[config.mk]
export PLATFORM = asap7
export DESIGN_NAME = pwm_profile_sequencer_flat
export DESIGN_NICKNAME = d
export VERILOG_FILES = /design/src/rtl/pwm_profile_sequencer_if.sv /design/src/rtl/pwm_profile_sequencer.sv /design/src/flat_wrapper.sv
export SDC_FILE = /design/constraint.sdc
export NUM_CORES = 1
export LEC_CHECK = 0
export BUFFER_PORTS_ARGS = -buffer_cell BUFx2_ASAP7_75t_R
export CORE_ASPECT_RATIO = 0.9
export CORE_MARGIN = 0.75
export CORE_UTILIZATION = 34
export CORNER = TC
export DETAILED_ROUTE_END_ITERATION = 10
export GPL_TIMING_DRIVEN = 0
export PLACE_DENSITY = 0.52
export REMOVE_ABC_BUFFERS = 1
export SYNTH_ARGS = -nofsm -noshare
export SYNTH_HDL_FRONTEND = slang
export SYNTH_SLANG_ARGS = --single-unit
[constraint.sdc]
# times in ps, capacitances in fF
create_clock -name ACLK -period 380 [get_ports ACLK]
set_input_delay 38 -clock ACLK [delete_from_list [all_inputs] [get_ports ACLK]]
set_output_delay 38 -clock ACLK [all_outputs]
set_load 2 [all_outputs]
[src/rtl/pwm_profile_sequencer_if.sv]
// AXI4-Lite bus bundle used by pwm_profile_sequencer to reach the timer register block.
interface pwm_profile_sequencer_if #(
  parameter int unsigned ADDR_WIDTH = 6,
  parameter int unsigned DATA_WIDTH = 32
);
  logic [ADDR_WIDTH-1:0]   awaddr;
  logic                    awvalid;
  logic                    awready;
  logic [DATA_WIDTH-1:0]   wdata;
  logic [DATA_WIDTH/8-1:0] wstrb;
  logic                    wvalid;
  logic                    wready;
  logic [1:0]              bresp;
  logic                    bvalid;
  logic                    bready;
  logic [ADDR_WIDTH-1:0]   araddr;
  logic                    arvalid;
  logic                    arready;
  logic [DATA_WIDTH-1:0]   rdata;
  logic [1:0]              rresp;
  logic                    rvalid;
  logic                    rready;

  modport master (
    output awaddr, awvalid, wdata, wstrb, wvalid, bready, araddr, arvalid, rready,
    input  awready, wready, bresp, bvalid, arready, rdata, rresp, rvalid
  );

  modport slave (
    input  awaddr, awvalid, wdata, wstrb, wvalid, bready, araddr, arvalid, rready,
    output awready, wready, bresp, bvalid, arready, rdata, rresp, rvalid
  );
endinterface

[src/rtl/pwm_profile_sequencer.sv]
// Walks a table of PWM profiles, programming the timer over AXI4-Lite and dwelling on WRAP events.
// Optional macro PWM_SEQ_LOOP_EN adds cfg_loop to repeat the table until stop or error.
module pwm_profile_sequencer #(
  parameter int unsigned ADDR_WIDTH = 6,
  parameter int unsigned DATA_WIDTH = 32,
  parameter int unsigned DEPTH_LOG2 = 3,
  parameter int unsigned POLL_GAP   = 4
) (
  input  logic                  ACLK,
  input  logic                  ARESET,
  input  logic                  tbl_we,
  input  logic [DEPTH_LOG2-1:0] tbl_addr,
  input  logic [31:0]           tbl_period,
  input  logic [31:0]           tbl_duty,
  input  logic [7:0]            tbl_reps,
  input  logic [DEPTH_LOG2:0]   num_entries,
`ifdef PWM_SEQ_LOOP_EN
  input  logic                  cfg_loop,
`endif
  input  logic                  start,
  input  logic                  stop,
  output logic                  busy,
  output logic                  done,
  output logic                  err,
  output logic [DEPTH_LOG2-1:0] cur_idx,
  pwm_profile_sequencer_if.master m_axi
);

  localparam logic [3:0] StIdle    = 4'd0;
  localparam logic [3:0] StPeriod  = 4'd1;
  localparam logic [3:0] StDuty    = 4'd2;
  localparam logic [3:0] StEnable  = 4'd3;
  localparam logic [3:0] StGap     = 4'd4;
  localparam logic [3:0] StPoll    = 4'd5;
  localparam logic [3:0] StClear   = 4'd6;
  localparam logic [3:0] StAdvance = 4'd7;
  localparam logic [3:0] StDisable = 4'd8;

  localparam int unsigned Entries = 2 ** DEPTH_LOG2;
  localparam logic [7:0]  GapInit = 8'(POLL_GAP);

  logic [31:0] period_mem [Entries];
  logic [31:0] duty_mem   [Entries];
  logic [7:0]  reps_mem   [Entries];

  logic [3:0]            state_q;
  logic [DEPTH_LOG2-1:0] cur_idx_q;
  logic [DEPTH_LOG2:0]   num_q;
  logic [7:0]            rep_cnt_q;
  logic [7:0]            gap_cnt_q;
  logic                  act_q;
  logic                  en_done_q;
  logic                  loop_q;
  logic                  err_q;
  logic                  done_q;
  logic                  awvalid_q;
  logic                  wvalid_q;
  logic                  bready_q;
  logic                  arvalid_q;
  logic                  rready_q;

  logic                  is_wr;
  logic                  wr_cmp;
  logic                  rd_cmp;
  logic                  cmp_err;
  logic                  aw_ok;
  logic                  w_ok;
  logic [3:0]            ok_next;
  logic [3:0]            cmp_next;
  logic [ADDR_WIDTH-1:0] wr_addr;
  logic [31:0]           wr_data;
  logic [DEPTH_LOG2:0]   idx_next;
  logic                  unused_rdata;

  // Table only changes while idle, so addresses/data read from it are stable during a transaction.
  always_ff @(posedge ACLK) begin
    if (tbl_we && state_q == StIdle) begin
      period_mem[tbl_addr] <= tbl_period;
      duty_mem[tbl_addr]   <= tbl_duty;
      reps_mem[tbl_addr]   <= tbl_reps;
    end
  end

  always_comb begin
    is_wr    = (state_q == StPeriod) || (state_q == StDuty) || (state_q == StEnable) ||
               (state_q == StClear) || (state_q == StDisable);
    wr_cmp   = is_wr && bready_q && m_axi.bvalid;
    rd_cmp   = (state_q == StPoll) && rready_q && m_axi.rvalid;
    cmp_err  = (wr_cmp && m_axi.bresp != 2'b00) || (rd_cmp && m_axi.rresp != 2'b00);
    aw_ok    = !awvalid_q || m_axi.awready;
    w_ok     = !wvalid_q || m_axi.wready;
    idx_next = {1'b0, cur_idx_q} + (DEPTH_LOG2 + 1)'(1);

    ok_next = StIdle;
    wr_addr = '0;
    wr_data = '0;
    case (state_q)
      StPeriod: begin
        ok_next = StDuty;
        wr_addr = ADDR_WIDTH'(8'h04);
        wr_data = period_mem[cur_idx_q];
      end
      StDuty: begin
        ok_next = en_done_q ? StGap : StEnable;
        wr_addr = ADDR_WIDTH'(8'h08);
        wr_data = duty_mem[cur_idx_q];
      end
      StEnable: begin
        ok_next = StGap;
        wr_addr = ADDR_WIDTH'(8'h00);
        wr_data = 32'h1;
      end
      StPoll:  ok_next = m_axi.rdata[0] ? StClear : StGap;
      StClear: begin
        ok_next = (rep_cnt_q <= 8'd1) ? StAdvance : StGap;
        wr_addr = ADDR_WIDTH'(8'h0C);
        wr_data = 32'h1;
      end
      StDisable: begin
        ok_next = StIdle;
        wr_addr = ADDR_WIDTH'(8'h00);
        wr_data = 32'h0;
      end
      default: ok_next = StIdle;
    endcase

    // The shutdown write always ends in IDLE, even if it errors or stop is still high.
    if (state_q == StDisable) begin
      cmp_next = StIdle;
    end else if (cmp_err || stop) begin
      cmp_next = StDisable;
    end else begin
      cmp_next = ok_next;
    end
  end

  always_ff @(posedge ACLK or posedge ARESET) begin
    if (ARESET) begin
      state_q   <= StIdle;
      cur_idx_q <= '0;
      num_q     <= '0;
      rep_cnt_q <= '0;
      gap_cnt_q <= '0;
      act_q     <= 1'b0;
      en_done_q <= 1'b0;
      loop_q    <= 1'b0;
      err_q     <= 1'b0;
      done_q    <= 1'b0;
      awvalid_q <= 1'b0;
      wvalid_q  <= 1'b0;
      bready_q  <= 1'b0;
      arvalid_q <= 1'b0;
      rready_q  <= 1'b0;
    end else begin
      done_q <= 1'b0;
      case (state_q)
        StIdle: begin
          if (start && num_entries != '0) begin
            state_q   <= StPeriod;
            cur_idx_q <= '0;
            err_q     <= 1'b0;
            num_q     <= num_entries;
            en_done_q <= 1'b0;
`ifdef PWM_SEQ_LOOP_EN
            loop_q    <= cfg_loop;
`else
            loop_q    <= 1'b0;
`endif
          end
        end
        StGap: begin
          if (stop) begin
            state_q <= StDisable;
          end else if (gap_cnt_q == 8'd0) begin
            state_q <= StPoll;
          end else begin
            gap_cnt_q <= gap_cnt_q - 8'd1;
          end
        end
        StAdvance: begin
          if (idx_next < num_q) begin
            cur_idx_q <= cur_idx_q + DEPTH_LOG2'(1);
            state_q   <= StPeriod;
          end else if (loop_q) begin
            cur_idx_q <= '0;
            state_q   <= StPeriod;
          end else begin
            state_q <= StDisable;
          end
        end
        default: begin
          if (!act_q) begin
            act_q <= 1'b1;
            if (state_q == StPoll) begin
              arvalid_q <= 1'b1;
            end else begin
              awvalid_q <= 1'b1;
              wvalid_q  <= 1'b1;
            end
          end else if (wr_cmp || rd_cmp) begin
            act_q    <= 1'b0;
            bready_q <= 1'b0;
            rready_q <= 1'b0;
            state_q  <= cmp_next;
            err_q    <= err_q | cmp_err;
            if (cmp_next == StGap)    gap_cnt_q <= GapInit;
            if (cmp_next == StIdle)   done_q    <= 1'b1;
            if (state_q == StEnable)  en_done_q <= 1'b1;
            if (state_q == StClear)   rep_cnt_q <= rep_cnt_q - 8'd1;
            if (state_q == StDuty) begin
              rep_cnt_q <= (reps_mem[cur_idx_q] == 8'd0) ? 8'd1 : reps_mem[cur_idx_q];
            end
          end else begin
            if (awvalid_q && m_axi.awready) awvalid_q <= 1'b0;
            if (wvalid_q && m_axi.wready)   wvalid_q  <= 1'b0;
            if (is_wr && !bready_q && aw_ok && w_ok) bready_q <= 1'b1;
            if (arvalid_q && m_axi.arready) begin
              arvalid_q <= 1'b0;
              rready_q  <= 1'b1;
            end
          end
        end
      endcase
    end
  end

  assign m_axi.awaddr  = wr_addr;
  assign m_axi.awvalid = awvalid_q;
  assign m_axi.wdata   = DATA_WIDTH'(wr_data);
  assign m_axi.wstrb   = '1;
  assign m_axi.wvalid  = wvalid_q;
  assign m_axi.bready  = bready_q;
  assign m_axi.araddr  = ADDR_WIDTH'(8'h0C);
  assign m_axi.arvalid = arvalid_q;
  assign m_axi.rready  = rready_q;

  assign busy    = (state_q != StIdle);
  assign done    = done_q;
  assign err     = err_q;
  assign cur_idx = cur_idx_q;

  // Only the WRAP bit of STATUS matters here.
  assign unused_rdata = ^m_axi.rdata[DATA_WIDTH-1:1];

endmodule
[src/flat_wrapper.sv]
// flat-port wrapper written by rule: the top's interface ports become plain ports
module pwm_profile_sequencer_flat 
#(
  parameter int unsigned ADDR_WIDTH = 6,
  parameter int unsigned DATA_WIDTH = 32,
  parameter int unsigned DEPTH_LOG2 = 3,
  parameter int unsigned POLL_GAP   = 4
)
  (ACLK, ARESET, tbl_we, tbl_addr, tbl_period, tbl_duty, tbl_reps, num_entries, start, stop, busy, done, err, cur_idx, m_axi_awaddr, m_axi_awvalid, m_axi_wdata, m_axi_wstrb, m_axi_wvalid, m_axi_bready, m_axi_araddr, m_axi_arvalid, m_axi_rready, m_axi_awready, m_axi_wready, m_axi_bresp, m_axi_bvalid, m_axi_arready, m_axi_rdata, m_axi_rresp, m_axi_rvalid);
  pwm_profile_sequencer_if #(.ADDR_WIDTH(ADDR_WIDTH), .DATA_WIDTH(DATA_WIDTH)) m_axi_i ();
  input  logic ACLK;
  input  logic ARESET;
  input  logic tbl_we;
  input  logic [DEPTH_LOG2-1:0] tbl_addr;
  input  logic [31:0] tbl_period;
  input  logic [31:0] tbl_duty;
  input  logic [7:0] tbl_reps;
  input  logic [DEPTH_LOG2:0] num_entries;
  input  logic start;
  input  logic stop;
  output logic busy;
  output logic done;
  output logic err;
  output logic [DEPTH_LOG2-1:0] cur_idx;
  output wire logic [$bits(m_axi_i.awaddr)-1:0] m_axi_awaddr;
  output wire logic [$bits(m_axi_i.awvalid)-1:0] m_axi_awvalid;
  output wire logic [$bits(m_axi_i.wdata)-1:0] m_axi_wdata;
  output wire logic [$bits(m_axi_i.wstrb)-1:0] m_axi_wstrb;
  output wire logic [$bits(m_axi_i.wvalid)-1:0] m_axi_wvalid;
  output wire logic [$bits(m_axi_i.bready)-1:0] m_axi_bready;
  output wire logic [$bits(m_axi_i.araddr)-1:0] m_axi_araddr;
  output wire logic [$bits(m_axi_i.arvalid)-1:0] m_axi_arvalid;
  output wire logic [$bits(m_axi_i.rready)-1:0] m_axi_rready;
  input wire logic [$bits(m_axi_i.awready)-1:0] m_axi_awready;
  input wire logic [$bits(m_axi_i.wready)-1:0] m_axi_wready;
  input wire logic [$bits(m_axi_i.bresp)-1:0] m_axi_bresp;
  input wire logic [$bits(m_axi_i.bvalid)-1:0] m_axi_bvalid;
  input wire logic [$bits(m_axi_i.arready)-1:0] m_axi_arready;
  input wire logic [$bits(m_axi_i.rdata)-1:0] m_axi_rdata;
  input wire logic [$bits(m_axi_i.rresp)-1:0] m_axi_rresp;
  input wire logic [$bits(m_axi_i.rvalid)-1:0] m_axi_rvalid;
  assign m_axi_awaddr = m_axi_i.awaddr;
  assign m_axi_awvalid = m_axi_i.awvalid;
  assign m_axi_wdata = m_axi_i.wdata;
  assign m_axi_wstrb = m_axi_i.wstrb;
  assign m_axi_wvalid = m_axi_i.wvalid;
  assign m_axi_bready = m_axi_i.bready;
  assign m_axi_araddr = m_axi_i.araddr;
  assign m_axi_arvalid = m_axi_i.arvalid;
  assign m_axi_rready = m_axi_i.rready;
  assign m_axi_i.awready = m_axi_awready;
  assign m_axi_i.wready = m_axi_wready;
  assign m_axi_i.bresp = m_axi_bresp;
  assign m_axi_i.bvalid = m_axi_bvalid;
  assign m_axi_i.arready = m_axi_arready;
  assign m_axi_i.rdata = m_axi_rdata;
  assign m_axi_i.rresp = m_axi_rresp;
  assign m_axi_i.rvalid = m_axi_rvalid;
  pwm_profile_sequencer #(.ADDR_WIDTH(ADDR_WIDTH), .DATA_WIDTH(DATA_WIDTH), .DEPTH_LOG2(DEPTH_LOG2), .POLL_GAP(POLL_GAP)) u_core (.ACLK(ACLK), .ARESET(ARESET), .tbl_we(tbl_we), .tbl_addr(tbl_addr), .tbl_period(tbl_period), .tbl_duty(tbl_duty), .tbl_reps(tbl_reps), .num_entries(num_entries), .start(start), .stop(stop), .busy(busy), .done(done), .err(err), .cur_idx(cur_idx), .m_axi(m_axi_i));
endmodule
# Yosys cells after proc, flatten, opt, wreduce, memory -nomap -nowiden
# Memories as Yosys holds them, arrays and structs flattened.
# Cells that the tools add are included.
[totals]
ff_bits = 36
out_inout_bits = 59
ram_bits = 576
memories = 3
word_cells = 167
[mem_list]
columns = ["memory", "depth", "width", "rd", "rd_ports_with_merged_regs", "write_ports", "line", "rtl"]
rows = [
  ["u_core.duty_mem", 8, 32, 1, 0, 1, "pwm_profile_sequencer.sv:43", "logic [31:0] duty_mem [Entries];"],
  ["u_core.period_mem", 8, 32, 1, 0, 1, "pwm_profile_sequencer.sv:42", "logic [31:0] period_mem [Entries];"],
  ["u_core.reps_mem", 8, 8, 1, 0, 1, "pwm_profile_sequencer.sv:44", "logic [7:0] reps_mem [Entries];"],
]
[classes]
mux = 58
add_sub_neg = 4
reduce_logical = 63
eq_ne = 19
bitwise = 4
order_cmp = 2
[ops]
columns = ["op", "count"]
rows = [
  ["case mux 32 bit (3 select lines)", 1],
  ["2-to-1 mux 8 bit", 8],
  ["2-to-1 mux 4 bit", 8],
  ["2-to-1 mux 1 bit", 29],
  ["nonzero test 2 bit", 13],
  ["case mux 4 bit (3 select lines)", 2],
  ["AND reduction 4 bit", 6],
  ["== test 4 x 3 -> 1 bit, second input constant", 5],
  ["case mux 4 bit (5 select lines)", 1],
  ["logical NOT 8 bit", 2],
  ["case mux 8 bit (2 select lines)", 1],
  ["nonzero test 4 bit", 4],
  ["subtractor 8 x 1 -> 8 bit, second input constant", 2],
  ["logical AND 1 bit", 14],
  ["!= test 2 bit, second input constant", 7],
  ["logical OR 1 bit", 9],
  ["2-to-1 mux 3 bit", 3],
  ["AND reduction 3 bit", 3],
  ["== test 4 x 2 -> 1 bit, second input constant", 2],
  ["<= comparator 8 x 1 -> 1 bit, second input constant", 1],
  ["logical NOT 4 bit", 2],
  ["case mux 3 bit (2 select lines)", 1],
  ["AND reduction 6 bit", 1],
  ["OR reduction 2 bit", 3],
  ["other kinds (15)", 22],
]

# Logic depth before layout (Yosys ltp)
[logic_depth]
depth_word = 17
ltp_mapped = 9
mapped_depth_nobuf = 8

# Worst setup path after synthesis
# Ideal clock, no wire load.
[synth_timing]
path_kind = "register -> output"
from = "register u_core.cur_idx_q[0], in the netlist u_core.cur_idx[0]"
to = "output port m_axi_wdata[25]"
setup_slack_ps = 31.6
n_path_buf = 4
t_arrival_ps = 310.4
stages_incl_launch_ff = 9
path_cell_list = "DFFASRHQNx1 > BUFx3 > BUFx3 > BUFx2 > BUFx2 > NAND2x1 > OA211x2 > OR3x1 > AO32x1"
[synth_via]
elab_chain_len = 2
[synth_lines]
columns = ["element", "line", "rtl"]
rows = [
  ["start: declaration", "pwm_profile_sequencer.sv:47", "logic [DEPTH_LOG2-1:0] cur_idx_q;"],
  ["start signal: assignment", "pwm_profile_sequencer.sv:182", "cur_idx_q <= cur_idx_q + DEPTH_LOG2'(1);"],
  ["memory (8 x 32 bit), on equally long branches", "-", ""],
  ["case mux 32 bit (3 select lines) (*)", "pwm_profile_sequencer.sv:97", "case (state_q)"],
  ["end: declaration", "flat_wrapper.sv:27", "output wire logic [$bits(m_axi_i.wdata)-1:0] m_axi_wdata;"],
]
# Every way passes the cells marked *; elsewhere a longest branch is shown, timed or not.

# Worst setup path after layout
[layout_timing]
from = "register u_core.cur_idx_q[0], in the netlist u_core.cur_idx[0]"
to = "output port m_axi_wdata[29]"
# Same word-level chain as after synthesis.

==> impl_metrics.toml <==
[run_status]
outcome = "finished with violations"
violations = "negative setup slack"

[grt]
top_usage_layer = "M2"
use_m2 = 0.2238
gr-usage-all-layers = 0.08669
grt_pass1_wl_microns = 14700
grt_pass1_vias = 25980
grt_overflow = 0
grt_use_m3 = 0.1697
grt_use_m4 = 0.01503
grt_max_degree = 53

[placed_design]
dpl_worst_slack_ps = -171.7
portBuffers = 138
dp.cells = 3692
gp_congestion = 0.5155
dp.final_hpwl_microns = 6158

[routing]
wl_microns = 10020
drt_iter0_drc = 600
vias_per_cell = 7.199
drt-wirelength-per-cell_microns = 2.434
vias = 29650
drc_errors = 0
first_pass_iters = 4
ant_nets = 0

[floorplanning]
start_util = 0.3425
row_count = 122
fp.coreArea_sq_um = 1213
die_area_sq_um = 1329
dieHeight_microns = 34.66
fp.dieW_microns = 38.35
boundaryPins = 184

[pwr]
p_leak_nw = 511.7
p_total_mw = 9.228
ir_drop_mv = 5.006
power_density_nw_per_um2 = 18300

[cts]
cts.sinks = 612
cts.htree.levels = 2
cts.path.max_buffers = 3
clock_latency_ps = 97
root_buffer = "BUFx8"
tritoncts = "done"
cts_buffers = 36
clk_pin_slew_ps = 17

[sta]
relSlewSlack = 0.5642
fin_crit_sh = 1.308
hold_slack_ps = 6.880
worst_pin_slew_ps = 139.5
fin_ws_ps = -117.1
fin_skew_ps = 10.45
fin_crit_ps = 497.1
finalSetupViolCount = 44
slew_violations = 0
fin_setup_tns_ps = -3459
hold_violations = 0
rsz0062_at_grt = "true"
max_clock_freq_ghz = 2.012

[final_layout]
regArea_sq_um = 181.6
multi_input_area_sq_um = 202.6
antenna_cells = 0
fillCellCount = 6093
syn2layout_area_growth_pct = 21.39
nets = 3912
mostFrequentLayoutCells = "AO21x1 (672), NOR2x1 (588), DFFHQNx1 (576)"
layout_commonest_cell = "AO21x1"
drive_gt1_frac = 0.2985
final_cells = 4119

[logic_synthesis]
async_flop_share = 0.05882
synth_flop_cell = "DFFHQNx1"
synth_warnings = 1
postSynthAreaPerCell_sq_um = 0.1255
netlist_area_sq_um = 415.5
synth_seq_cells = 612
yosysSeqAreaShare = 0.4371
synth_cell_types = 50
synthCells = 3310
synth_area_leaders = "DFFHQNx1 (40%), AO21x1 (14%), NOR2x1 (12%)"
synth_top_area_cell = "DFFHQNx1"
yosysTopAreaCellShare = 0.4042

[worst_setup_path]
critPathCaptureType = "output pin"
cp.required_ps = 342
path_delay_family = "buffers and inverters"
cp-start-kind = "flip-flop"
crit_chain = "BUFx6f > BUFx12f > BUFx12f > BUFx12f > BUFx12f > BUFx12f > BUFx12f > BUFx12f > NAND2x2 > OA211x2 > OA21x2 > AO21x1 > AO32x1 > BUFx3"
path_class = "flip-flop to output pin"
slowest_delay_ps = 72
cp_common_cell = "BUFx12f"
cp_slowest_cell = "DFFASRHQNx1"
critPathBufInv = 9
crit_fanout = 7
critPathArrivalTime_ps = 459

[worst_hold_path]
hold_class = "input port to flip-flop"

[flow_run]
maxCapViolCount = 0
[worst paths after layout]
check	slack, ps	cells after the start	startpoint	to
min in group asynchronous	17	6	ARESET	u_core.state_q[2]
setup reg to reg	-69	14	u_core.cur_idx[0]	u_core.rep_cnt_q[0]
setup / recovery	-117	14	u_core.cur_idx[0]	m_axi_wdata[29]
hold reg to reg	61	1	u_core.rep_cnt_q[2]	u_core.rep_cnt_q[2]
hold / removal	7	4	tbl_period[27]	u_core.period_mem[2][27]
max in group asynchronous	305	7	ARESET	u_core.rep_cnt_q[1]
[report_power, final]
part / switching [mW] / internal (mW) / total [mW]
Combinational: 1.25 / 2.01 / 3.26
Clock: 0.705 / 0.810 / 1.52
Sequential: 0.761 / 3.69 / 4.45
Total: 2.72 / 6.51 / 9.23
[repair_timing]
action | CTS | global route
endpoints found under the setup margin | 610 | 159
gates resized for setup | 221 | 75
hold buffers | 204 | 0
hold endpoints to repair | 596 | 0
pin swaps | 69 | 61
setup buffers | 99 | 62
gates cloned | 26 | 9
[flip-flops by register name, indices dropped and copies added, names as in the netlist, 3 cells and up]
signal,cells
u_core.num_q,4
u_core.rep_cnt_q,8
u_core.duty_mem,256
u_core.period_mem,256
u_core.cur_idx,3
u_core.reps_mem,64
u_core.gap_cnt_q,8
u_core.state_q,4
[layout make-up]
class / instances / area share
tap: 306 / 0.01769
sequential: 612 / 0.3600
inverter: 291 / 0.02714
multi-input combinational: 2141 / 0.4016
clock buffer: 56 / 0.02867
tie: 50 / 0.004336
clock inverter: 8 / 0.003064
timing repair buffer: 652 / 0.1567
timing repair inverter: 3 / 0.0007515
[cell families after synthesis]
family,count (synthesis),synth area share
AOI/OAI and AO/OA,1088,0.2585
xor gates and xnor gates,2,0.0007720
adders and majority gates,1,0.0003158
buffers and inverters,555,0.08021
DFF,612,0.4371
other,2,0.0002105
and+or+nand+nor,1050,0.2230
[metrics by stage]
stage / util / instance area, sq um
5_1_grt: 0.4158 / 504.4
3_5_place_dp: 0.3684 / 447.0
3_3_place_gp: 0.3432 / 416.3
2_1_floorplan: - / 397.3
4_1_cts: 0.4120 / 499.8
6_report: 0.4158 / 504.4
[tightest hold or removal path: stages]
cell	delay (ps)
BUFx2	15
BUFx2	17
BUFx2	25
AO21x1	24
[cell usage after synthesis (2+ instances only)]
library cell / instances
BUFx3: 50
AO21x2: 3
AO22x2: 2
OR4x1: 10
AOI211x1: 2
OAI22x1: 5
AOI21x1: 9
AO32x1: 36
OR4x2: 2
AND2x2: 21
OAI21x1: 39
OA211x2: 254
INVx1: 283
BUFx2: 209
AO221x1: 6
NAND2x1: 268
DFFASRHQNx1: 36
BUFx6f: 4
INVx2: 4
AO22x1: 3
DFFHQNx1: 576
NOR2x1: 589
AND4x1: 8
AO21x1: 673
AND4x2: 4
OR2x2: 33
OR3x1: 80
OA21x2: 52
AND3x1: 28
[per-layer routing]
metal  vias to the layer above  routed length, microns
M4                         148                     594
M1                       11910                       -
M3                        1025                    4603
M2                       16570                    4633
M5                           0                     193
M6                           0                       0
M7                           -                       0
Note: power is estimated with default switching activity, not from simulation.
